$ cat src/rtl/som_pkg.sv
// Shared SOM definitions: geometry, widths, scan FSM states and distance helpers.
package som_pkg;

  localparam int N_ROW = 8;
  localparam int CH_W  = 8;
  localparam int W_W   = 3 * CH_W;
  localparam int D_W   = 11;
  localparam int IDX_W = $clog2(N_ROW);

  // Largest possible Manhattan distance between two pixels (765 for 8-bit channels).
  localparam int D_MAX = 3 * ((1 << CH_W) - 1);

  // Running minimum starts above any reachable distance so row 0 always wins first.
  localparam logic [D_W-1:0] D_INIT = '1;

  typedef enum logic [1:0] {
    S_IDLE = 2'd0,
    S_SCAN = 2'd1,
    S_DONE = 2'd2
  } state_t;

  function automatic logic [CH_W-1:0] abs_diff(input logic [CH_W-1:0] a,
                                                input logic [CH_W-1:0] b);
    return (a > b) ? (a - b) : (b - a);
  endfunction

endpackage

$ cat src/rtl/vep_column_scan_if.sv
// Scan request / result / weight-write bundle between a column VEP and its neighbours.
interface vep_column_scan_if;
  import som_pkg::*;

  logic             start;
  logic [W_W-1:0]   pixel;
  logic             busy;
  logic             out_valid;
  logic [D_W-1:0]   d_out;
  logic [W_W-1:0]   w_out;
  logic [IDX_W-1:0] index_out;
  logic             wr_en;
  logic [IDX_W-1:0] wr_addr;
  logic [W_W-1:0]   wr_data;
  logic             wr_err;

  modport master (
    output start, pixel, wr_en, wr_addr, wr_data,
    input  busy, out_valid, d_out, w_out, index_out, wr_err
  );

  modport slave (
    input  start, pixel, wr_en, wr_addr, wr_data,
    output busy, out_valid, d_out, w_out, index_out, wr_err
  );

endinterface

$ cat src/rtl/som_dist.sv
// Combinational Manhattan distance between two packed RGB vectors.
module som_dist
  import som_pkg::*;
(
  input  logic [W_W-1:0] i_a,
  input  logic [W_W-1:0] i_b,
  output logic [D_W-1:0] o_dist
);

  logic [CH_W-1:0] w_dr;
  logic [CH_W-1:0] w_dg;
  logic [CH_W-1:0] w_db;

  assign w_dr = abs_diff(i_a[2*CH_W +: CH_W], i_b[2*CH_W +: CH_W]);
  assign w_dg = abs_diff(i_a[1*CH_W +: CH_W], i_b[1*CH_W +: CH_W]);
  assign w_db = abs_diff(i_a[0*CH_W +: CH_W], i_b[0*CH_W +: CH_W]);

  // Three 8-bit terms cannot exceed 765, so the 11-bit sum never overflows.
  assign o_dist = {{(D_W-CH_W){1'b0}}, w_dr}
                + {{(D_W-CH_W){1'b0}}, w_dg}
                + {{(D_W-CH_W){1'b0}}, w_db};

endmodule

$ cat src/rtl/vep_column_scan.sv
// One SOM column: 8 weight rows scanned one per cycle for the closest match to a pixel.
//
//  state  | meaning
//  S_IDLE | waiting for start; weight writes accepted
//  S_SCAN | evaluating row cnt against the latched pixel
//  S_DONE | result registers updated, out_valid high for this cycle
module vep_column_scan
  import som_pkg::*;
(
  input  logic              i_clk,
  input  logic              i_rst,
  vep_column_scan_if.slave  io_bus
);

  state_t           r_state;
  state_t           w_state_nxt;
  logic [IDX_W-1:0] r_cnt;
  logic [W_W-1:0]   r_pix_q;
  logic [W_W-1:0]   r_weight [N_ROW];
  logic [D_W-1:0]   r_min_d;
  logic [W_W-1:0]   r_min_w;
  logic [IDX_W-1:0] r_min_i;
  logic [D_W-1:0]   r_d_out;
  logic [W_W-1:0]   r_w_out;
  logic [IDX_W-1:0] r_idx_out;
  logic             r_wr_err;

  logic [W_W-1:0]   w_cur_w;
  logic [D_W-1:0]   w_dist;
  logic             w_better;
  logic             w_last;
  logic [D_W-1:0]   w_sel_d;
  logic [W_W-1:0]   w_sel_w;
  logic [IDX_W-1:0] w_sel_i;

  assign w_cur_w  = r_weight[r_cnt];
  assign w_last   = (r_cnt == IDX_W'(N_ROW - 1));
  // Strict compare: on a tie the earlier (lower) row is kept.
  assign w_better = (w_dist < r_min_d);
  assign w_sel_d  = w_better ? w_dist  : r_min_d;
  assign w_sel_w  = w_better ? w_cur_w : r_min_w;
  assign w_sel_i  = w_better ? r_cnt   : r_min_i;

  som_dist u_dist (
    .i_a    (r_pix_q),
    .i_b    (w_cur_w),
    .o_dist (w_dist)
  );

  // State register.
  always_ff @(posedge i_clk or posedge i_rst) begin
    if (i_rst) r_state <= S_IDLE;
    else       r_state <= w_state_nxt;
  end

  // Next-state decode; start outside IDLE is simply ignored.
  always_comb begin
    w_state_nxt = r_state;
    case (r_state)
      S_IDLE:  if (io_bus.start) w_state_nxt = S_SCAN;
      S_SCAN:  if (w_last)       w_state_nxt = S_DONE;
      S_DONE:                    w_state_nxt = S_IDLE;
      default:                   w_state_nxt = S_IDLE;
    endcase
  end

  // Scan datapath: pixel latch, row counter, running minimum and published result.
  always_ff @(posedge i_clk or posedge i_rst) begin
    if (i_rst) begin
      r_cnt     <= '0;
      r_pix_q   <= '0;
      r_min_d   <= D_INIT;
      r_min_w   <= '0;
      r_min_i   <= '0;
      r_d_out   <= '0;
      r_w_out   <= '0;
      r_idx_out <= '0;
    end else begin
      case (r_state)
        S_IDLE: begin
          if (io_bus.start) begin
            r_pix_q <= io_bus.pixel;
            r_cnt   <= '0;
            r_min_d <= D_INIT;
          end
        end
        S_SCAN: begin
          r_min_d <= w_sel_d;
          r_min_w <= w_sel_w;
          r_min_i <= w_sel_i;
          r_cnt   <= r_cnt + 1'b1;
          // Publish using the selected values so the last row is part of the result.
          if (w_last) begin
            r_d_out   <= w_sel_d;
            r_w_out   <= w_sel_w;
            r_idx_out <= w_sel_i;
          end
        end
        default: ;
      endcase
    end
  end

  // Weight array: writes land only in IDLE, so a scan never sees a row change under it.
  always_ff @(posedge i_clk or posedge i_rst) begin
    if (i_rst) begin
      for (int k = 0; k < N_ROW; k++) r_weight[k] <= '0;
    end else if (io_bus.wr_en && (r_state == S_IDLE)) begin
      r_weight[io_bus.wr_addr] <= io_bus.wr_data;
    end
  end

  // Dropped-write indication, one cycle after the rejected strobe.
  always_ff @(posedge i_clk or posedge i_rst) begin
    if (i_rst) r_wr_err <= 1'b0;
    else       r_wr_err <= io_bus.wr_en && (r_state != S_IDLE);
  end

  assign io_bus.busy      = (r_state != S_IDLE);
  assign io_bus.out_valid = (r_state == S_DONE);
  assign io_bus.d_out     = r_d_out;
  assign io_bus.w_out     = r_w_out;
  assign io_bus.index_out = r_idx_out;
  assign io_bus.wr_err    = r_wr_err;

endmodule
$ cat src/flat_wrapper.sv
// flat-port wrapper written by rule: the top's interface ports become plain ports
module vep_column_scan_flat import som_pkg::*;
  (i_clk, i_rst, io_bus_start, io_bus_pixel, io_bus_wr_en, io_bus_wr_addr, io_bus_wr_data, io_bus_busy, io_bus_out_valid, io_bus_d_out, io_bus_w_out, io_bus_index_out, io_bus_wr_err);
  vep_column_scan_if io_bus_i ();
  input  logic i_clk;
  input  logic i_rst;
  input wire logic [$bits(io_bus_i.start)-1:0] io_bus_start;
  input wire logic [$bits(io_bus_i.pixel)-1:0] io_bus_pixel;
  input wire logic [$bits(io_bus_i.wr_en)-1:0] io_bus_wr_en;
  input wire logic [$bits(io_bus_i.wr_addr)-1:0] io_bus_wr_addr;
  input wire logic [$bits(io_bus_i.wr_data)-1:0] io_bus_wr_data;
  output wire logic [$bits(io_bus_i.busy)-1:0] io_bus_busy;
  output wire logic [$bits(io_bus_i.out_valid)-1:0] io_bus_out_valid;
  output wire logic [$bits(io_bus_i.d_out)-1:0] io_bus_d_out;
  output wire logic [$bits(io_bus_i.w_out)-1:0] io_bus_w_out;
  output wire logic [$bits(io_bus_i.index_out)-1:0] io_bus_index_out;
  output wire logic [$bits(io_bus_i.wr_err)-1:0] io_bus_wr_err;
  assign io_bus_i.start = io_bus_start;
  assign io_bus_i.pixel = io_bus_pixel;
  assign io_bus_i.wr_en = io_bus_wr_en;
  assign io_bus_i.wr_addr = io_bus_wr_addr;
  assign io_bus_i.wr_data = io_bus_wr_data;
  assign io_bus_busy = io_bus_i.busy;
  assign io_bus_out_valid = io_bus_i.out_valid;
  assign io_bus_d_out = io_bus_i.d_out;
  assign io_bus_w_out = io_bus_i.w_out;
  assign io_bus_index_out = io_bus_i.index_out;
  assign io_bus_wr_err = io_bus_i.wr_err;
  vep_column_scan u_core (.i_clk(i_clk), .i_rst(i_rst), .io_bus(io_bus_i));
endmodule
$ cat config.mk
export PLATFORM = asap7
export DESIGN_NAME = vep_column_scan_flat
export DESIGN_NICKNAME = d
export VERILOG_FILES = /design/src/rtl/som_pkg.sv /design/src/rtl/vep_column_scan_if.sv /design/src/rtl/som_dist.sv /design/src/rtl/vep_column_scan.sv /design/src/flat_wrapper.sv
export SDC_FILE = /design/constraint.sdc
export NUM_CORES = 1
export LEC_CHECK = 0
export ABC_AREA = 1
export BUFFER_PORTS_ARGS = -buffer_cell BUFx2_ASAP7_75t_R
export CAP_MARGIN = 5
export CELL_PAD_IN_SITES_DETAIL_PLACEMENT = 1
export CELL_PAD_IN_SITES_GLOBAL_PLACEMENT = 2
export CORE_MARGIN = 3
export CORE_UTILIZATION = 38
export CORNER = BC
export DETAILED_ROUTE_END_ITERATION = 16
export GPL_TIMING_DRIVEN = 0
export PLACE_DENSITY = 0.76
export SLEW_MARGIN = 20
export SYNTH_ARGS = -nofsm -noshare
export SYNTH_HDL_FRONTEND = slang
export SYNTH_HIERARCHICAL = 1
export SYNTH_MINIMUM_KEEP_SIZE = 0
export SYNTH_SLANG_ARGS = --single-unit
$ cat constraint.sdc
# times in ps, capacitances in fF
create_clock -name i_clk -period 810 [get_ports i_clk]
set_input_delay 40.5 -clock i_clk [delete_from_list [all_inputs] [get_ports i_clk]]
set_output_delay 40.5 -clock i_clk [all_outputs]
set_load 2 [all_outputs]
==> run metrics, run 1 <==
M2 Routed Length 3.13 mm; Max Cap Viol 0; Core Rows 100; Slew headroom 30.7%; vias in the first global route 19,639; WP data required 862 ps; TritonCTS Buffers 20; DR vias/cell around 7; clk slew on worst S/H paths 14 ps; M3 routed WL ~4.3 mm; Worst path max stage delay 69 ps; Post-Syn Area per Cell roughly 0.13 um2; R2R setup slack 26 ps; DRT antenna net count 0; Critical Path End Type flop; commonest non-fill, non-tap cell in the layout INVx1; nets 2,861; DRT Wirelength ~8.3 mm; CTS tree done; Ports 96; clock sinks ~300; commonest non-fill, non-tap cells in the layout 393 x INVx1, 326 x NOR2x1, 316 x AO21x1; fmax between 1000 and 1500 MHz; register area share after synthesis roughly two fifths; Core ar. 741 um2; Die Y between 30 and 40 um; first-pass GRT wire length 12.1 mm; pin count of the biggest net entering global routing 79; synthesized flop and latch total 298; DP Cell Count 2,899; startpoint types flop; Antenna diodes 0; Die Wd 33.5 um; via count 21,087; Top Metal Used M5; hold path depth 3; count of cell types in the netlist 38; Fin. Hold Viols 0; remaining global-route overflow 0; final setup fails 0; final worst path period share 96.8%; buffers added on ports 95; worst-path fanout max 10; final worst path period need 784 ps; Non-Filler Instances 3,063; Longest Clk Path Bufs 3; critical path class flop to flop; worst slew pin tran around 220 ps; DRC errors left 0; setup TNS 0 ps; TritonRoute pass-1 iters 4; DR WL M4 674 um; clk root buf BUFx8; area of the mapped netlist 287 um2; hold crit path type input port to flop; CTS H-tree lvls 1; Routed wire per std cell between 2 and 3 um; Initial Util 38.7%; outcome completed; RD Place Congestion 0.574; Arr. time, crit path between 800 and 900 ps; Cells after Synth 2,252; Max Clock Skew 9.51 ps; Layout area overhead 17.0%; DR iter-0 viols 357; Final HPWL DP 6.29 mm; Die Area 1120 um2; Final Slew Violations 0; gr usage total 8.70%; share of cells above drive strength 1 between 20% and 30%; Yosys warning total 34; worst reg2reg path depth 38; clock latency on the worst-skew pair between 70 and 80 ps; slowest cell on the critical path FAx1
-- synthesized netlist by cell type --
| cell | instances | area share [%] |
|---|---|---|
| MAJx2 | 10 | 0.46 |
| AO22x1 | 4 | 0.18 |
| OAI21x1 | 108 | 4.4 |
| BUFx3 | 7 | 0.21 |
| AO221x1 | 9 | 0.46 |
| AOI22x1 | 16 | 0.81 |
| AO21x1 | 316 | 9.6 |
| AO32x1 | 1 | 0.041 |
| NOR2x2 | 11 | 0.56 |
| AOI21x1 | 101 | 4.1 |
| AND3x1 | 13 | 0.40 |
| OAI22x1 | 3 | 0.15 |
| NAND2x1 | 244 | 7.4 |
| XNOR2x1 | 5 | 0.31 |
| OA211x2 | 3 | 0.12 |
| BUFx5 | 1 | 0.041 |
| OA21x2 | 91 | 3.2 |
| NAND2x2 | 14 | 0.71 |
| INVx1 | 397 | 6.1 |
| NAND3x1 | 14 | 0.78 |
| AND2x2 | 46 | 1.4 |
| DFFASRHQNx1 | 298 | 39 |
| INVx11 | 1 | 0.066 |
| TIELOx1 | 1 | 0.015 |
| INVx2 | 10 | 0.20 |
| XNOR2x2 | 19 | 1.1 |
| XOR2x2 | 36 | 2.0 |
| AOI221x1 | 19 | 1.4 |
| TIEHIx1 | 1 | 0.015 |
| NOR3x1 | 4 | 0.22 |
| OR2x2 | 6 | 0.18 |
| BUFx12f | 4 | 0.37 |
| NOR2x1 | 328 | 10 |
| BUFx6f | 9 | 0.46 |
| BUFx4f | 1 | 0.041 |
| FAx1 | 8 | 0.57 |
| XOR2x1 | 4 | 0.24 |
| BUFx2 | 89 | 2.3 |
-- logic make-up after synthesis --
family                     Yosys count  share of synthesized area (%)
adders and majority gates           18                           1.03
AOI/OAI and AO/OA                  671                           24.5
other                                2                         0.0305
DFF                                298                           39.4
xor gates and xnor gates            64                           3.63
buffers and inverters              519                           9.71
and+or+nand+nor                    680                           21.7
-- critical path, delay by kind of cell (launching register included) --
kind	cells	cell delay [ps]
fa+ha+maj	5	170
compound gates	9	133
buf+inv	11	190
simple gates	13	192
flops	1	42
-- final timing paths --
path                                     from                      to
min in group asynchronous               i_rst     u_core/r_weight[72]
max in group asynchronous               i_rst       u_core/r_min_d[0]
min                        io_bus_wr_data[21]     u_core/r_weight[93]
max reg2reg                   u_core/r_cnt[0]  u_core/io_bus.w_out[0]
min reg2reg                 u_core/r_min_w[2]  u_core/io_bus.w_out[2]
max                           u_core/r_cnt[0]  u_core/io_bus.w_out[0]
-- per-stage QoR --
step	utilization [%]	setup slack, ps	cell area [um2]	hold slack [ps]
3_3_place_gp	42.4	-45.4	314	42.1
3_5_place_dp	42.6	-52.0	315	42.5
5_1_grt	45.3	-1.65	335	0.305
2_1_floorplan	-	90.7	300	38.3
6_report	45.3	25.8	335	5.24
4_1_cts	44.7	0.645	331	0.180
-- state kept, by name, indices dropped and copies added, names as in the netlist --
name / flops
u_core/io_bus.index_out: 3
u_core/r_weight: 192
u_core/io_bus.wr_err: 1
u_core/r_min_i: 3
u_core/r_min_d: 11
u_core/r_state: 2
u_core/r_min_w: 24
u_core/r_pix_q: 24
u_core/r_cnt: 3
u_core/io_bus.d_out: 11
u_core/io_bus.w_out: 24
-- cell type report --
type | count | area (um2)
fillers | 5018 | 405
tie cells | 299 | 13.1
inverters | 408 | 18.3
plain buffers | 111 | 10.1
clock buffers | 28 | 7.29
clock inverters | 8 | 1.69
repair buffers | 227 | 18.4
well taps | 251 | 7.32
flip-flops and latches | 298 | 113
multi-input cells | 1433 | 146
-- layer usage --
layer	vias up	GRT usage, %
M2	12253	19.5
M5	0	1.26
M6	0	0
M1	7807	-
M7	-	0
M4	104	1.95
M3	923	19.2
-- timing repair --
action	in CTS	in global routing
gates resized for setup	10	24
hold buffers	77	6
setup endpoints to repair	74	74
hold endpoints to repair	96	12
setup buffers	12	33
pin swaps	9	19
Power of run 1 is left out: the tool's default activity adds up to more than one toggle a clock period on the data nets, which glitch-free logic cannot reach.
==> run 2, diff against run 1 <==
Settings changed: CTS_BUF_LIST set to BUFx2_ASAP7_75t_R BUFx4_ASAP7_75t_R BUFx8_ASAP7_75t_R.
==> run metrics, run 2 (synthesis results as in run 1) <==
outcome completed; final worst path period share 96.9%; Slew headroom 23.3%; critical path class flop to flop; Initial Util between 30 and 40%; Ports 96; pin count of the biggest net entering global routing 79; commonest non-fill, non-tap cells in the layout 393 x INVx1, 326 x NOR2x1, 316 x AO21x1; Final Slew Violations 0; DR vias/cell 6.91; TritonCTS Buffers 39; slowest cell on the critical path FAx1; Die Wd 33.5 um; Final HPWL DP 6.29 mm; Layout area overhead 16.7%; CTS tree done; clk root buf BUFx8; Arr. time, crit path 833 ps; clock latency on the worst-skew pair 67 ps; first-pass GRT wire length 12.1 mm; final setup fails 0; Antenna diodes 0; via count roughly 21,000; Max Cap Viol 0; Core Rows 100; crit-path leading delay family simple AND/OR/NAND/NOR gates; Core ar. 741 um2; DR iter-0 viols between 300 and 400; worst slew pin tran 246 ps; DP Cell Count 2,899; worst-path fanout max 10; WP data required 859 ps; share of cells above drive strength 1 22.7%; fmax around 1300 MHz; clk slew on worst S/H paths 11 ps; number of flip-flops under the largest register name 192; final worst path period need 785 ps; largest register by flop count u_core/r_weight; setup TNS 0 ps; Die Area 1120 um2; DRT Wirelength 8.33 mm; CTS H-tree lvls 2; Routed wire per std cell 2.71 um; Final Util 45.2%; DRT antenna net count 0; Worst Path Buf+Inv 11; Worst path max stage delay 69 ps; startpoint types flop; Longest Clk Path Bufs 3; Non-Filler Instances 3,072; gr usage total 8.77%; vias in the first global route between 15,000 and 20,000; buffers added on ports 95; commonest non-fill, non-tap cell in the layout INVx1; Fin. Hold Viols 0; clock sinks 298; nets ~2,900; DRC errors left 0; Critical Path End Type flop; hold crit path type input port to flop; TritonRoute pass-1 iters 5; Die Y 33.5 um; RD Place Congestion 0.574; Max Clock Skew 6.17 ps; remaining global-route overflow 0
run 2: final cells by class:
| type | instances | area (um2) |
|---|---|---|
| Timing Repair Buffer | 208 | 16.9 |
| Inverter | 408 | 18.3 |
| Clock inverter | 7 | 0.787 |
| Multi-Input combinational cell | 1433 | 146 |
| Sequential cell | 298 | 113 |
| Clock buffer | 57 | 8.85 |
| Tie cell | 299 | 13.1 |
| Buffer | 111 | 10.1 |
| Tap cell | 251 | 7.32 |
| Fill cell | 5057 | 406 |
run 2: path summary, 6_finish.rpt:
kind | depth (start not counted) | to | startpoint | slack, ps
max | 38 | u_core/io_bus.w_out[2] | u_core/r_cnt[0] | 25
min | 3 | u_core/r_weight[73] | io_bus_wr_data[1] | 9
max reg2reg | 38 | u_core/io_bus.w_out[2] | u_core/r_cnt[0] | 25
min reg2reg | 1 | u_core/io_bus.index_out[2] | u_core/io_bus.index_out[2] | 44
max in group asynchronous | 7 | u_core/r_min_d[5] | i_rst | 578
min in group asynchronous | 5 | u_core/r_weight[72] | i_rst | 23
run 2: per-stage QoR:
step	area (um2)	hold slack, ps	setup WS, ps
2_1_floorplan	300	38.3	90.7
3_3_place_gp	314	42.1	-45.4
3_5_place_dp	315	42.5	-52.0
4_1_cts	331	3.75	0.195
5_1_grt	335	3.87	-0.361
6_report	335	8.70	25.3
run 2: layer usage:
metal  share of wire, %  global-route usage (%)  wire [um]  vias to the layer above
M7                    0                       0          0                        -
M6                    0                       0          0                        0
M5                  2.3                    1.43        193                        0
M4                  8.0                    2.03        667                      136
M3                   51                    19.2       4280                      966
M2                   38                    19.6       3190                    12304
M1                    -                       -          -                     7816
run 2: timing repair:
| item | 4_1_cts | 5_1_grt |
|---|---|---|
| cloned | 0 | 1 |
| setup buffers | 12 | 29 |
| hold buffers | 67 | 0 |
| setup endpoints to repair | 74 | 74 |
| hold endpoints to repair | 92 | 0 |
| gates resized for setup | 13 | 21 |
| pin swaps | 9 | 17 |
run 2: worst register-to-register path, delay by kind of cell, from the launching register on:
| kind | cells | stage delay [ps] |
|---|---|---|
| fa+ha+maj | 5 | 174 |
| simple gates | 13 | 215 |
| buf+inv | 11 | 202 |
| flops | 1 | 42 |
| compound gates | 9 | 136 |
Power of run 2 is left out for the same reason.
==> run 3, diff against run 2 <==
Settings changed: PLACE_DENSITY 0.76 to unset, PLACE_DENSITY_LB_ADDON set to 0.1.
==> run metrics, run 3 (synthesis results as in run 1) <==
Ports 96; Worst path max stage delay 56 ps; TritonRoute pass-1 iters 4; final worst path period need around 780 ps; final instance area 332 um2; final setup fails 0; gr usage total under 10%; commonest non-fill, non-tap cells in the layout 394 x INVx1, 326 x NOR2x1, 316 x AO21x1; clk slew on worst S/H paths 12 ps; Die Wd 33.5 um; critical path class flop to flop; final worst path period share between 90 and 100%; via count 21,101; Max Clock Skew 5.79 ps; worst reg2reg path depth 37; Setup crit start u_core/r_cnt[0]; largest register by flop count u_core/r_weight; worst-path fanout max 10; TritonCTS Buffers 40; start of the worst register-to-register path u_core/r_cnt[0]; Antenna diodes 0; Final Util 44.8%; Fin. Hold Viols 0; clk root buf BUFx8; pin count of the biggest net entering global routing 74; startpoint types flop; FF-to-FF End u_core/io_bus.w_out[8]; share of cells above drive strength 1 a little over a fifth; DR vias/cell 6.93; slowest cell on the critical path FAx1; vias in the first global route 19,841; nets 2,833; Max Cap Viol 0; DR iter-0 viols between 200 and 300; Initial Util 38.7%; Layout area overhead 15.7%; CTS tree done; Core ar. 741 um2; fmax roughly 1300 MHz; remaining global-route overflow 0; Post-DP Area 315 um2; pre-CTS setup slack -28.7 ps; first-pass GRT wire length between 10 and 15 mm; Routed wire per std cell 2.78 um; DRT antenna net count 0; clock sinks 298; number of flip-flops under the largest register name approximately 190; CTS H-tree lvls 2; Die Y 33.5 um; Core Rows 100; Arr. time, crit path just over 800 ps; clock latency on the worst-skew pair 66 ps; worst slew pin tran about 180 ps; min setup slack post-route 32.5 ps; DRT Wirelength 8.47 mm; Slew headroom 42.5%; R2R setup slack 33 ps; WP data required 860 ps; Die Area between 1000 and 1500 um2; DRC errors left 0; Final HPWL DP 6.33 mm; Longest Clk Path Bufs 3; RD Place Congestion roughly 0.58; CP Capture Point u_core/io_bus.w_out[8]; outcome completed; hold crit path type input port to flop; Critical Path End Type flop; Final Slew Violations 0; most used cell, CP INVx1; buffers added on ports 95; commonest non-fill, non-tap cell in the layout INVx1
run 3: what timing repair did:
item                       in CTS  in global routing
pin swaps                       5                  9
gates cloned                    0                  0
setup endpoints to repair      74                 74
hold endpoints to repair      109                  0
gates resized for setup        11                 12
setup buffers                   4                 11
hold buffers                   65                  0
run 3: worst min path at each step:
stage / from / endpoint / cells past startpoint
after floorplan: u_core/io_bus.index_out[2] / u_core/io_bus.index_out[2] / 1
after global placement: u_core/io_bus.index_out[2] / u_core/io_bus.index_out[2] / 1
after detailed placement: u_core/io_bus.index_out[2] / u_core/io_bus.index_out[2] / 1
after CTS: io_bus_wr_data[11] / u_core/r_weight[131] / 3
after global routing: io_bus_wr_data[11] / u_core/r_weight[107] / 3
final: io_bus_wr_data[11] / u_core/r_weight[131] / 3
run 3: layout make-up:
cell class              count  area, um2
plain buffers             111       9.97
repair buffers            179       14.4
well taps                 251       7.32
fillers                  5007        409
inverters                 408       18.3
clock buffers              61       9.55
flip-flops and latches    298        113
multi-input cells        1433        146
tie cells                 299       13.1
clock inverters             3      0.248
run 3: routing by layer:
| metal | share of wire, % | wire length [um] | track usage, % |
|---|---|---|---|
| M4 | 7.4 | 630 | 2.08 |
| M3 | 51 | 4310 | 19.3 |
| M6 | 0 | 0 | 0 |
| M2 | 39 | 3310 | 20.1 |
| M7 | 0 | 0 | 0 |
| M5 | 2.7 | 226 | 1.65 |
run 3: metrics by stage:
stage	TNS, ps	instances	hold slack, ps
after CTS	0	3032	0.959
after detailed placement	-1653	2899	42.6
after floorplan	0	2549	38.3
after global placement	-1181	2895	42.7
final	0	3043	7.51
after global routing	-21.7	3043	0.944
run 3: worst max-delay path: cells and delay by family, from the launching register on:
kind / cells / cell delay (ps)
compound gates: 9 / 156
fa+ha+maj: 5 / 160
buf+inv: 13 / 210
flops: 1 / 42
simple gates: 10 / 160
Power of run 3 is left out for the same reason.
